`config.mk`:
```
export PLATFORM = ihp-sg13g2
export DESIGN_NAME = seg_scan_driver
export DESIGN_NICKNAME = d
export VERILOG_FILES = /design/src/rtl/seg_scan_driver_pkg.sv /design/src/rtl/seg_scan_driver_hex7seg.sv /design/src/rtl/seg_scan_driver.sv
export SDC_FILE = /design/constraint.sdc
export NUM_CORES = 1
export LEC_CHECK = 0
export BUFFER_PORTS_ARGS = -buffer_cell sg13g2_buf_2
export CAP_MARGIN = 20
export CELL_PAD_IN_SITES_DETAIL_PLACEMENT = 0
export CELL_PAD_IN_SITES_GLOBAL_PLACEMENT = 1
export CORE_MARGIN = 20
export CORE_UTILIZATION = 35
export DETAILED_ROUTE_END_ITERATION = 6
export GPL_TIMING_DRIVEN = 0
export PLACE_DENSITY = 0.71
export RECOVER_POWER = 25
export SKIP_LAST_GASP = 1
export SYNTH_ARGS = -nofsm -noshare
export SYNTH_HDL_FRONTEND = slang
export SYNTH_SLANG_ARGS = --single-unit
```
`constraint.sdc`:
```
create_clock -name clk -period 1.2 [get_ports clk]
set_input_delay 0.3 -clock clk [delete_from_list [all_inputs] [get_ports clk]]
set_output_delay 0.3 -clock clk [all_outputs]
set_load 0.005 [all_outputs]
```
`src/rtl/seg_scan_driver_pkg.sv`:
```
// Shared types and constants for the 4-digit 7-segment scan driver.
// Glyphs are active-low {g,f,e,d,c,b,a}.
package seg_scan_driver_pkg;

   typedef enum logic {
      ST_BLANK = 1'b0,
      ST_SHOW  = 1'b1
   } scan_st_t;

   localparam logic [6:0] SEG_OFF = 7'h7F;
   localparam logic [3:0] AN_OFF  = 4'hF;

   // Index 0 is the rightmost entry
   localparam logic [15:0][6:0] HEX_GLYPH = {
      7'h0E, 7'h06, 7'h21, 7'h46,
      7'h03, 7'h08, 7'h10, 7'h00,
      7'h78, 7'h02, 7'h12, 7'h19,
      7'h30, 7'h24, 7'h79, 7'h40
   };

endpackage

```
`src/rtl/seg_scan_driver_hex7seg.sv`:
```
// Combinational hex digit to active-low 7-segment decoder.
// Covers 0-9 and A-F.
module hex7seg
   import seg_scan_driver_pkg::*;
(
   input  logic [3:0] digit,
   output logic [6:0] seg
);

   assign seg = HEX_GLYPH[digit];

endmodule

```
`src/rtl/seg_scan_driver.sv`:
```
// Time-multiplexed 4-digit 7-segment scan driver with per-slot blanking.
// Optional leading-zero suppression: define SEG_LEADING_ZERO_BLANK_EN.
module seg_scan_driver
   import seg_scan_driver_pkg::*;
#(
   parameter int CLK_DIV      = 50000,
   parameter int BLANK_CYCLES = 500,
   parameter int PWM_DUTY     = 0
)(
   input  logic       clk,
   input  logic       rst,
   input  logic [3:0] digit_res,
   input  logic [3:0] dp_mask,
   input  logic [3:0] blank_mask,
   output logic [1:0] sel,
   output logic [3:0] an,
   output logic [6:0] seg,
   output logic       dp,
   output logic       frame_tick
);

   localparam int CW = (CLK_DIV > 1) ? $clog2(CLK_DIV) : 1;

   if (CLK_DIV <= BLANK_CYCLES || BLANK_CYCLES < 2 || PWM_DUTY < 0)
   begin : g_bad_cfg
      $error("seg_scan_driver: invalid parameters");
   end

   logic [CW-1:0] cnt;
   scan_st_t      state;
   logic          last;
   logic          blank_end;
   logic [6:0]    glyph;
   logic          lz;

   assign last      = (cnt == CW'(CLK_DIV - 1));
   assign blank_end = (cnt == CW'(BLANK_CYCLES - 1));

   hex7seg u_dec (
      .digit (digit_res),
      .seg   (glyph)
   );

`ifdef SEG_LEADING_ZERO_BLANK_EN
   logic zero_run;
   logic zr;

   // Digit 3 opens a new frame, so the run restarts there
   assign zr = (sel == 2'd3) | zero_run;
   assign lz = zr & (digit_res == 4'd0) & (sel != 2'd0);

   always_ff @(posedge clk or posedge rst) begin
      if (rst) begin
         zero_run <= 1'b1;
      end else begin
         zero_run <= zr & (digit_res == 4'd0);
      end
   end
`else
   assign lz = 1'b0;
`endif

   always_ff @(posedge clk or posedge rst) begin
      if (rst) begin
         cnt        <= '0;
         sel        <= 2'd3;
         state      <= ST_BLANK;
         an         <= AN_OFF;
         frame_tick <= 1'b0;
      end else begin
         cnt        <= last ? '0 : cnt + 1'b1;
         frame_tick <= last && (sel == 2'd0);
         if (last) begin
            sel <= sel - 2'd1;
         end
         unique case (state)
            ST_BLANK: begin
               if (blank_end) begin
                  state <= ST_SHOW;
                  an    <= ~(4'b0001 << sel);
               end
            end
            ST_SHOW: begin
               if (last) begin
                  state <= ST_BLANK;
                  an    <= AN_OFF;
               end
            end
         endcase
      end
   end

   always_ff @(posedge clk or posedge rst) begin
      if (rst) begin
         seg <= SEG_OFF;
         dp  <= 1'b1;
      end else begin
         seg <= (blank_mask[sel] | lz) ? SEG_OFF : glyph;
         dp  <= blank_mask[sel] | ~dp_mask[sel];
      end
   end

endmodule

```
; ---- Word-level counts from Yosys, hierarchy flattened
; Memories as Yosys holds them, arrays and structs flattened.
; Index checks and enable logic that the tools add are counted.
; Widths: inputs -> output; s select.
[op_classes]
add_sub_neg = 2
mul = 0
div = 0
magnitude_cmp = 2
eq_ne = 4
n_shift = 1
n_mux = 13
n_bitwise = 4
reduce_logical = 3
[ops]
columns = cell, count
row1 = $add 16x1->16 const B, 1
row2 = $eq 16x16->1 const B, 1
row3 = $eq 16x9->1 const B, 1
row4 = $mux 16, 1
row5 = $mux 7, 2
row6 = $mux 4, 2
row7 = $pmux 4 s2, 1
row8 = $lt 4x5->1 const B, 1
row9 = $bmux 1 s2, 2
row10 = $mux 1, 4
row11 = $not 4->4, 1
row12 = $shl 1x2->4 const A, 1
row13 = $lt 2x3->1 const B, 1
row14 = $logic_not 2->1, 1
row15 = $ne 2x1->1 const B, 1
row16 = $ne 2x2->1 const B, 1
row17 = $not 1->1, 2
row18 = $pmux 1 s2, 1
row19 = $reduce_and 2->1, 1
row20 = $sub 2x1->2 const B, 1
row21 = $logic_and 1x1->1, 1
row22 = $or 1x1->1, 1
[totals]
reg_bits = 32
latchBits = 0
ramBits = 0
mem_bits_ro = 112
input_bits = 14
output_inout_bits = 15
word_cells = 37
memories = 1
[mem_list]
columns = memory, words, word_bits, read_ports, rd_ports_with_merged_regs, wr, line_no
row1 = (name not given), 16, 7, 1, 0, 0, seg_scan_driver_hex7seg.sv:10  ; assign seg = HEX_GLYPH[digit];

; ---- Longest topological paths before layout
; Gate-level depths: netlist of run 1.
[depth]
depth_word = 4
mapped_depth = 6
mapped_depth_nobuf = 5

; ---- By module
; From an unflattened synthesis of run 1, not the netlist that was laid out.
[unflattened]
cells_unflattened = 176
area_unflattened_um2 = 3048.1
[modules_own_cells]
columns = module, n_inst, cells_each, area_per_inst_um2, seq_area_each_um2
row1 = seg_scan_driver, 1, 137, 2605.5, 1567.6
row2 = hex7seg, 1, 39, 442.6, 0.0

; ---- Worst setup path after synthesis of run 1
; No wires, ideal clock.
[synth_timing]
kind = reg-to-reg
from = register cnt[0]
to = register cnt[15]
setup_time_ns = 0.118
t_arrival_ns = 1.117
required_time_ns = 1.082
path_slack_ns = -0.035
path_stages_with_launch = 7
n_path_buf = 1
period_less_slack_ns = 1.235
path_cell_list = dfrbpq_1 > nand4_1 > buf_4 > nor4_2 > nand4_1 > or2_1 > mux2_1
[synth_between]
elab_chain_cells = 2
elab_cells_between_ends = 3
classes_between = add/sub (1) / eq/ne (1) / mux (1)
[synth_rtl]
columns = element, line_no
row1 = from (decl), seg_scan_driver.sv:29  ; logic [CW-1:0] cnt;
row2 = from (signal assigned), seg_scan_driver.sv:71  ; cnt <= last ? '0 : cnt + 1'b1;
row3 = $add 16x1->16 or $eq 16x16->1 (tied branches), "seg_scan_driver.sv:71, seg_scan_driver.sv:36"
row4 = $mux 16 *, seg_scan_driver.sv:71
; Mark *: on every way between the ends. The rest lies on a longest branch, timed or not.
; A chain may end at the register's enable or synchronous reset.

; ---- Worst setup path after layout of run 1
; Same ends and word-level chain as after synthesis.

==> impl_metrics.py, run 1 <==
metrics = {
    "clock_network": {
        "clk_path_buf_depth": 2,
        "cts_buffers": 9,
        "cts_tree": "built",
        "clock_sinks": 32,
        "path_clk_slew_ps": 40,
        "root_buffer": "buf_4",
        "cts-htree-levels": 3,
        "clkLatencyLatePin_ps": 230,
    },
    "critical_path": {
        "end_kind": "flop",
        "path_class": "flop to flop",
        "cp_data_required_time_ps": 1310,
        "start_kind": "flop",
        "crit_fanout": 7,
        "critical_path_arrival_ps": 1270,
    },
    "global_routing": {
        "antenna_found_initial": 0,
        "grt_pass1_vias": 1341,
        "grt_usage_pct": 4.17,
        "gr-total-overflow": 0,
        "grt_pass1_wl_um": 7770,
        "grt_max_degree": 9,
    },
    "synthesis": {
        "syn-num-nets": 186,
        "synthTopCellsByCount": "dfrbpq_1 (32), inv_1 (24), nand2_1 (16), nor2_1 (15), xnor2_1 (15)",
        "synth-seq-cells": 32,
        "ys_seq_area_share_pct": 53.6,
        "synth_top_area_share_pct": 53.6,
        "syn_area_per_cell_um2": 17.0,
        "syn_area_mm2": 0.00292,
        "netlist-cell-type-count": 26,
        "synth_ff_type": "dfrbpq_1",
        "synth_top_area_cell": "dfrbpq_1",
        "synth_most_common_cell": "dfrbpq_1",
        "syn_inst": 172,
        "synth.area.top_cells": "dfrbpq_1 (54%), xnor2_1 (7.4%), inv_1 (4.5%)",
        "yosysWarnings": 1,
    },
    "drt": {
        "drc": 0,
        "drt_pre_antenna_iters": 4,
        "wl_per_cell_um": 20.9,
        "ant_nets": 0,
        "drt_iter0_drc": 46,
        "drt-total-wl_um": 4780,
        "vias": 1255,
        "vias_per_cell": 5.48,
    },
    "placed_design": {
        "place_congestion": 0.522,
        "dp_cells": 208,
        "postPlaceCellArea_mm2": 0.00324,
        "hpwlAfterDp_um": 3500,
        "io_buffers": 26,
    },
    "cells_and_area": {
        "fin_area_mm2": 0.00347,
        "drive_gt1_share_pct": 20.1,
        "fin_nets": 238,
        "seq_area_mm2": 0.00158,
        "layoutNonFillerInstCount": 229,
        "multi_input_area_mm2": 0.00117,
        "num-fill-cells": 501,
        "syn2layout_area_growth_pct": 18.6,
        "antenna_cells": 0,
    },
    "power_and_ir_drop": {
        "ir_drop_uv": 4720,
        "power_leakage_nw": 291,
        "powerDensity_mw_per_mm2": 619,
        "p_total_mw": 2.15,
    },
    "timing": {
        "slew_headroom_pct": 90.3,
        "timing.fmax_mhz": 864,
        "hold_viol_final": 0,
        "rsz0062_at_grt": "yes",
        "fin_crit_ps": 1160,
        "tightest_slew_ps": 244,
        "drv_slew": 0,
        "drv_fanout": 0,
        "post-route-period-util_pct": 96.5,
        "fin_skew_ps": 5.32,
        "setup_viol": 0,
    },
    "status": {
        "status": "completed",
    },
    "die": {
        "core_mm2": 0.00793,
        "fp.dieW_um": 131,
        "top_level_ports": 29,
        "num_rows": 23,
        "start_util_pct": 36.9,
        "tap_cells": 0,
        "die-area_mm2": 0.0173,
        "die_h_um": 131,
    },
    "flow_run": {
        "maxCapViolations": 0,
    },
    "worst_hold_path": {
        "hold_path_class": "input pin to flop",
    },
}
==> metrics by stage <==
step | setup TNS [ps] | worst slack [ps] | hold WS [ps] | utilization [%]
CTS | 0 | 12.3 | 270 | 43.3
detailed placement | -210 | -146 | 271 | 40.9
global route | -112 | -43.4 | 271 | 43.8
floorplan | -10.8 | -10.8 | 256 | -
global placement | -4810 | -165 | 272 | 40.0
finish | 0 | 42.2 | 267 | 43.8
==> final timing paths <==
path | start | endpoint | slack, ps | cells past startpoint
worst min-delay path | digit_res[3] | seg[5]$_DFF_PP1_ | 270 | 3
max in group asynchronous | rst | cnt[2]$_DFF_PP0_ | 520 | 4
worst max-delay path | cnt[0]$_DFF_PP0_ | cnt[15]$_DFF_PP0_ | 40 | 6
worst min register to register | cnt[3]$_DFF_PP0_ | cnt[3]$_DFF_PP0_ | 290 | 1
min in group asynchronous | rst | cnt[6]$_DFF_PP0_ | 640 | 4
worst max register to register | cnt[0]$_DFF_PP0_ | cnt[15]$_DFF_PP0_ | 40 | 6
==> power breakdown <==
part,total [mW],internal (mW),switching (mW)
logic,0.0959,0.0419,0.0540
registers,1.45,1.45,0.00236
clock network,0.601,0.339,0.262
total,2.15,1.83,0.318
==> per-layer routing <==
layer | routed length (um) | part of all wire, % | vias to the layer above | GRT usage (%)
Metal1 | - | - | 701 | -
Metal2 | 2420 | 51 | 546 | 9.49
Metal3 | 2310 | 48 | 8 | 7.29
Metal4 | 55 | 1.2 | 0 | 0.136
Metal5 | 0 | 0 | - | 0
==> worst max-delay path, cell delays in order, from the launching register on <==
cell and delay (ps):
dfrbpq_2 200, nand4_1 120, buf_4 120, nor4_2 170, nand4_1 170, or2_1 140, mux2_1 120
==> placed cells by master (no fill, tap or decap), types with 3 or more instances in the layout <==
cell type  netlist  final
nand4_1          3      3
nor3_1           6      6
nand3_1          9      9
o21ai_1         13     13
nor2_1          15     15
dfrbpq_2         0      5
inv_1           24     24
and2_1           3      3
buf_1            6     26
dfrbpq_1        32     27
buf_4            1     11
or2_1            7      7
a221oi_1         4      4
buf_2            0     27
nand2_1         16     16
xnor2_1         15     15
==> registers in the layout, summed over array words and instances (netlist names) <==
register	count
cnt	16
seg	7
an	4
sel	2
dp	1
frame_tick	1
state	1
==> logic make-up (layout without fill, tap and decap cells) <==
logic type | after synthesis | after routing | share of synthesized area [%]
buf+inv | 31 | 88 | 6.45
xor+xnor | 17 | 17 | 8.44
flops | 32 | 32 | 53.6
compound gates | 19 | 19 | 6.76
mux | 3 | 3 | 3.23
simple gates | 70 | 70 | 21.5
==> area by class of cell <==
| cell class | instances | share of cell area, % |
|---|---|---|
| buffer | 7 | 1.67 |
| multi-input combinational | 109 | 33.7 |
| inverter | 24 | 3.77 |
| sequential | 32 | 45.4 |
| timing repair buffer | 41 | 10.2 |
| clock buffer | 16 | 5.23 |
==> timing repair <==
action | CTS | global route
pin swaps | 1 | 3
endpoints found under the setup margin | 3 | 9
gates resized for setup | 1 | 3
setup buffers | 1 | 4
hold buffers | 0 | 0
cloned | 0 | 0
(Power assumes the default switching activity.)
==> run 2: changes to the inputs <==
--- a/config.mk
+++ b/config.mk
@@ -5,6 +5,7 @@
 export SDC_FILE = /design/constraint.sdc
 export NUM_CORES = 1
 export LEC_CHECK = 0
+export ABC_AREA = 1
 export BUFFER_PORTS_ARGS = -buffer_cell sg13g2_buf_2
 export CAP_MARGIN = 20
 export CELL_PAD_IN_SITES_DETAIL_PLACEMENT = 0
@@ -13,7 +14,7 @@
 export CORE_UTILIZATION = 35
 export DETAILED_ROUTE_END_ITERATION = 6
 export GPL_TIMING_DRIVEN = 0
-export PLACE_DENSITY = 0.71
+export PLACE_DENSITY = 0.73
 export RECOVER_POWER = 25
 export SKIP_LAST_GASP = 1
 export SYNTH_ARGS = -nofsm -noshare
==> run 2 against run 1 <==
  * Clock skew down 0.74 ps
  * Critical endpoint unchanged
  * Critical path depth up 3
  * Fmax up 2.1%
  * Via count up 5.3%
  * Largest power group unchanged
  * Utilization up 2.2 points
  * Worst setup slack better by 24 ps
==> impl_metrics.py, run 2 <==
metrics = {
    "timing": {
        "slew_headroom_pct": 90.8,
        "tightest_slew_ps": 230,
        "drv_fanout": 0,
        "hold_viol_final": 0,
        "fin_crit_ps": 1130,
        "setup_viol": 0,
        "timing.fmax_mhz": 882,
        "post-route-period-util_pct": 94.5,
        "fin_skew_ps": 4.58,
        "rsz0062_at_grt": "yes",
        "drv_slew": 0,
    },
    "placed_design": {
        "place_congestion": 0.463,
        "hpwlAfterDp_um": 3660,
        "dp_cells": 211,
        "io_buffers": 28,
    },
    "drt": {
        "wl_metal4_um": 32,
        "highest_layer": "Metal4",
        "wirelength_metal2_um": 2930,
        "drt-total-wl_um": 4970,
        "wl_per_cell_um": 20.6,
        "ant_nets": 0,
        "drt_iter0_drc": 75,
        "drt_pre_antenna_iters": 4,
        "drc": 0,
        "vias": 1321,
        "vias_per_cell": 5.48,
        "wl_metal3_um": 2010,
    },
    "clock_network": {
        "clkLatencyLatePin_ps": 220,
        "path_clk_slew_ps": 40,
        "root_buffer": "buf_4",
        "cts_tree": "built",
        "cts-htree-levels": 3,
        "clk_path_buf_depth": 2,
        "clock_sinks": 32,
        "cts_buffers": 9,
    },
    "cells_and_area": {
        "final_cell_mix": "inv_1 (40), buf_2 (32), dfrbpq_1 (25), nand2_1 (22), buf_1 (22)",
        "top_register": "cnt",
        "drive_gt1_share_pct": 23.2,
        "syn2layout_area_growth_pct": 21.7,
        "final_common_cell": "inv_1",
        "layoutNonFillerInstCount": 241,
        "num-fill-cells": 467,
        "antenna_cells": 0,
        "multi_input_area_mm2": 0.00100,
        "largest_register_ffs": 16,
        "largestRegisters": "cnt (16), seg (7), an (4)",
        "seq_area_mm2": 0.00158,
        "fin_nets": 257,
    },
    "die": {
        "start_util_pct": 37.8,
        "tap_cells": 0,
        "num_rows": 22,
        "core_mm2": 0.00738,
        "die_h_um": 129,
        "fp.dieW_um": 129,
        "die-area_mm2": 0.0167,
        "top_level_ports": 29,
    },
    "global_routing": {
        "grt_pass1_vias": 1308,
        "antenna_found_initial": 0,
        "grt_pass1_wl_um": 7550,
        "grt_usage_pct": 4.30,
        "gr-total-overflow": 0,
        "grt_max_degree": 9,
    },
    "synthesis": {
        "synthSimpleGateAreaFrac_pct": 24.2,
        "muxShareOfSynthArea_pct": 0,
        "syn_area_per_cell_um2": 15.7,
        "synth-seq-cells": 32,
        "syn-num-nets": 192,
        "netlist-cell-type-count": 20,
        "ys_seq_area_share_pct": 56.2,
        "synth_compound_area_share_pct": 6.76,
        "synth_comb_area_leader": "simple AND/OR/NAND/NOR gates",
        "synth_ff_type": "dfrbpq_1",
        "synth_xor_area_share_pct": 4.68,
        "synthTopCellsByCount": "inv_1 (42), dfrbpq_1 (32), nand2_1 (23), nor3_1 (19), o21ai_1 (9)",
        "synth_top_area_cell": "dfrbpq_1",
        "yosysWarnings": 1,
        "syn_inst": 178,
        "synth.area.top_cells": "dfrbpq_1 (56%), inv_1 (8.2%), nor3_1 (6.2%)",
        "syn_area_mm2": 0.00279,
        "synth_most_common_cell": "inv_1",
        "synth_top_area_share_pct": 56.2,
    },
    "critical_path": {
        "r2r-start": "cnt[0]$_DFF_PP0_",
        "critical_path_arrival_ps": 1240,
        "cp_data_required_time_ps": 1310,
        "start_kind": "flop",
        "crit_fanout": 3,
        "crit_start": "cnt[0]$_DFF_PP0_",
        "end_kind": "flop",
        "path_class": "flop to flop",
        "ff2ff_path_depth": 9,
    },
    "worst_hold_path": {
        "min_from": "an[2]$_DFFE_PP1P_",
        "hold_path_class": "flop to flop",
        "min_path_cells": 2,
    },
    "flow_run": {
        "maxCapViolations": 0,
    },
    "status": {
        "status": "completed",
    },
    "power_and_ir_drop": {
        "powerDensity_mw_per_mm2": 604,
        "ir_drop_uv": 4580,
        "power_leakage_nw": 261,
        "p_total_mw": 2.05,
    },
}
==> run 2: final cells by class <==
class	instances	share of cell area [%]
Timing Repair Buffer	54	13.2
Sequential cell	32	46.5
Clock buffer	9	3.85
Inverter	42	6.84
Multi-Input combinational cell	104	29.5
==> run 2: worst max-delay path: stages (launching register included) <==
cell	delay [ps]
dfrbpq_2	200
nand3_1	110
nor2b_2	80
nand4_1	180
nor3_2	120
nand4_1	110
buf_2	110
inv_1	30
nand2_1	40
nand2_1	30
==> run 2: through the flow <==
step                      utilization (%)  hold WS, ps  setup WS (ps)  instance area (um2)  TNS, ps
final                                46.0          286           66.5                 3400        0
after global routing                 46.0          296          -36.0                 3400    -55.1
after CTS                            44.4          286          -37.9                 3280    -51.9
after detailed placement             41.7          276           -262                 3080    -1320
after global placement               41.2          274           -240                 3040    -5310
after floorplan                         -          259          -16.7                 2790    -16.7
==> run 2: kinds of logic after synthesis <==
group | after synthesis
AOI/OAI and AO/OA | 20
xor gates and xnor gates | 9
buffers and inverters | 42
DFF | 32
and+or+nand+nor | 75
==> run 2: routing by layer <==
layer / up-vias / global-route usage (%)
Metal5: - / 0
Metal4: 0 / 0
Metal3: 9 / 6.53
Metal2: 579 / 11.2
Metal1: 733 / -
==> run 2: report_power, final <==
part	total, mW	internal (mW)	switching (mW)
registers	1.45	1.45	0.00260
clock network	0.512	0.273	0.238
logic	0.0877	0.0381	0.0496
==> run 2: timing repair <==
action	4_1_cts	5_1_grt
hold buffers	0	0
setup buffers	9	12
setup endpoints to repair	10	22
gates resized for setup	2	11
pin swaps	6	8
==> run 2: final timing paths <==
path,endpoint,slack [ps]
max,cnt[15]$_DFF_PP0_,70
min,an[2]$_DFFE_PP1P_,290
min in group asynchronous,sel[0]$_DFFE_PP1P_,490
min reg2reg,an[2]$_DFFE_PP1P_,290
max in group asynchronous,an[0]$_DFFE_PP1P_,400
max reg2reg,cnt[15]$_DFF_PP0_,70
==> run 3: changes to the inputs <==
--- a/config.mk
+++ b/config.mk
@@ -10,6 +10,7 @@
 export CAP_MARGIN = 20
 export CELL_PAD_IN_SITES_DETAIL_PLACEMENT = 0
 export CELL_PAD_IN_SITES_GLOBAL_PLACEMENT = 1
+export CORE_ASPECT_RATIO = 1.2
 export CORE_MARGIN = 20
 export CORE_UTILIZATION = 35
 export DETAILED_ROUTE_END_ITERATION = 6
==> constraint.sdc (replaced) <==
create_clock -name clk -period 1.2 [get_ports clk]
set_input_delay 0.12 -clock clk [delete_from_list [all_inputs] [get_ports clk]]
set_output_delay 0.12 -clock clk [all_outputs]
set_load 0.005 [all_outputs]
==> run 3 against run 2 <==
  * The run now ends with negative setup slack unresolved
  * Sequential power about the same
  * Critical path depth stayed put
  * Cell area is 1.5% higher
  * Global-route usage grew 0.31 points
  * Largest power group unchanged
  * Critical path type unchanged
  * Critical endpoint unchanged
  * Fmax decreased by 6.2%
  * Sequential share of layout area shrank 0.79 points
==> impl_metrics.py, run 3 (same netlist as run 2, synthesis figures left out) <==
metrics = {
    "clock_network": {
        "hold_buffers": 0,
        "path_clk_slew_ps": 40,
        "root_buffer": "buf_4",
        "cts_tree": "built",
        "clkLatencyLatePin_ps": 220,
        "cts_buffers": 9,
        "cts-htree-levels": 3,
        "clock_sinks": 32,
        "clk_path_buf_depth": 2,
    },
    "global_routing": {
        "grt_max_degree": 9,
        "gr-total-overflow": 0,
        "grt_pass1_vias": 1333,
        "grt_usage_pct": 4.61,
        "antenna_found_initial": 0,
        "grt_pass1_wl_um": 8200,
    },
    "status": {
        "status": "finished, violations left",
        "violations": "negative setup slack",
    },
    "drt": {
        "drt_pre_antenna_iters": 4,
        "vias": 1329,
        "vias_per_cell": 5.36,
        "ant_nets": 0,
        "wl_per_cell_um": 21.7,
        "drc": 0,
        "drt-total-wl_um": 5380,
        "drt_iter0_drc": 60,
    },
    "timing": {
        "drv_slew": 0,
        "rsz0062_at_grt": "yes",
        "setup_viol": 1,
        "timing.fmax_mhz": 828,
        "fin_crit_ps": 1210,
        "setup_ws_ps": -8.13,
        "tightest_slew_ps": 253,
        "tns_ps": -8.13,
        "fin_skew_ps": 3.51,
        "drv_fanout": 0,
        "slew_headroom_pct": 89.9,
        "post-route-period-util_pct": 101,
        "hold_viol_final": 0,
    },
    "power_and_ir_drop": {
        "ir_drop_uv": 4780,
        "combPwrFrac_pct": 4.3,
        "p_int_mw": 1.76,
        "swShare_pct": 14.2,
        "power_leakage_nw": 267,
        "p_total_mw": 2.05,
        "powerDensity_mw_per_mm2": 595,
        "p_switching_mw": 0.292,
        "p_seq_share_pct": 70.7,
        "clockPowerShare_pct": 25.0,
    },
    "critical_path": {
        "start_kind": "flop",
        "cp_data_required_time_ps": 1310,
        "crit_fanout": 5,
        "end_kind": "flop",
        "critical_path_arrival_ps": 1320,
        "path_class": "flop to flop",
    },
    "die": {
        "tap_cells": 0,
        "die_h_um": 138,
        "top_level_ports": 29,
        "num_rows": 25,
        "fp.dieW_um": 122,
        "die-area_mm2": 0.0167,
        "start_util_pct": 36.4,
        "core_mm2": 0.00767,
    },
    "cells_and_area": {
        "top_register": "cnt",
        "antenna_cells": 0,
        "final_common_cell": "inv_1",
        "final_cell_mix": "inv_1 (41), buf_2 (32), buf_1 (28), dfrbpq_1 (27), nand2_1 (21)",
        "syn2layout_area_growth_pct": 23.5,
        "drive_gt1_share_pct": 21.8,
        "largestRegisters": "cnt (16), seg (7), an (4)",
        "largest_register_ffs": 16,
        "fin_nets": 264,
    },
    "placed_design": {
        "io_buffers": 28,
        "place_congestion": 0.521,
        "hpwlAfterDp_um": 3780,
    },
    "flow_run": {
        "maxCapViolations": 0,
    },
    "worst_hold_path": {
        "hold_path_class": "input pin to flop",
    },
}
## run 3: changes by cell type in the layout (fill, tap and decap cells not counted), sizes merged
cell / before / now
buf: 63 / 70
## run 3: layout make-up
cell class	count	area (um2)
repair buffers	61	508
multi-input cells	104	1000
fillers	514	4220
inverters	42	230
flip-flops and latches	32	1580
clock buffers	9	131
## run 3: path summary, 6_finish.rpt
kind	startpoint	endpoint	slack, ps	depth (start not counted)
worst max-delay path	cnt[5]$_DFF_PP0_	cnt[15]$_DFF_PP0_	-8	9
worst min-delay path	dp_mask[2]	dp$_DFF_PP1_	120	3
worst max register to register	cnt[5]$_DFF_PP0_	cnt[15]$_DFF_PP0_	-8	9
worst min register to register	an[1]$_DFFE_PP1P_	an[1]$_DFFE_PP1P_	290	2
max in group asynchronous	rst	cnt[3]$_DFF_PP0_	380	5
min in group asynchronous	rst	cnt[5]$_DFF_PP0_	230	3
## run 3: critical path, cell delays in order (launching register included)
cell and delay [ps]:
dfrbpq_2 220, nand2_2 70, nor3_2 140, nand4_1 150, buf_2 130, nor3_2 90
nand4_1 160, inv_1 60, nand2_1 50, nand2_1 40
## run 3: repair_timing
| action | 4_1_cts | 5_1_grt |
|---|---|---|
| pin swaps | 5 | 8 |
| resized for setup | 5 | 5 |
| setup buffers | 24 | 8 |
| endpoints found under the setup margin | 13 | 19 |
## run 3: per-stage QoR
stage	setup slack (ps)	area (um2)	instances	utilization (%)	hold slack, ps
6_report	-8.13	3450	248	45.0	115
2_1_floorplan	-16.7	2790	178	-	237
4_1_cts	8.02	3400	244	44.3	114
3_5_place_dp	-297	3080	211	40.2	279
5_1_grt	-136	3450	248	45.0	105
3_3_place_gp	-282	3040	206	39.7	278
## run 3: power by group through the flow
stage / logic [mW] / registers [mW] / clock network, mW
4_1_cts: 0.0863 / 1.45 / 0.525
2_1_floorplan: 0.0375 / 1.46 / 0
3_3_place_gp: 0.0817 / 1.46 / 0
3_5_place_dp: 0.0863 / 1.46 / 0
5_1_grt: 0.0976 / 1.45 / 0.562
6_report: 0.0877 / 1.45 / 0.513
## run 3: routing by layer
metal / vias to the layer above / track usage, % / wire length, um
Metal5: - / 0 / 0
Metal1: 744 / - / -
Metal4: 0 / 0 / 104
Metal2: 565 / 12.0 / 3180
Metal3: 20 / 6.89 / 2090
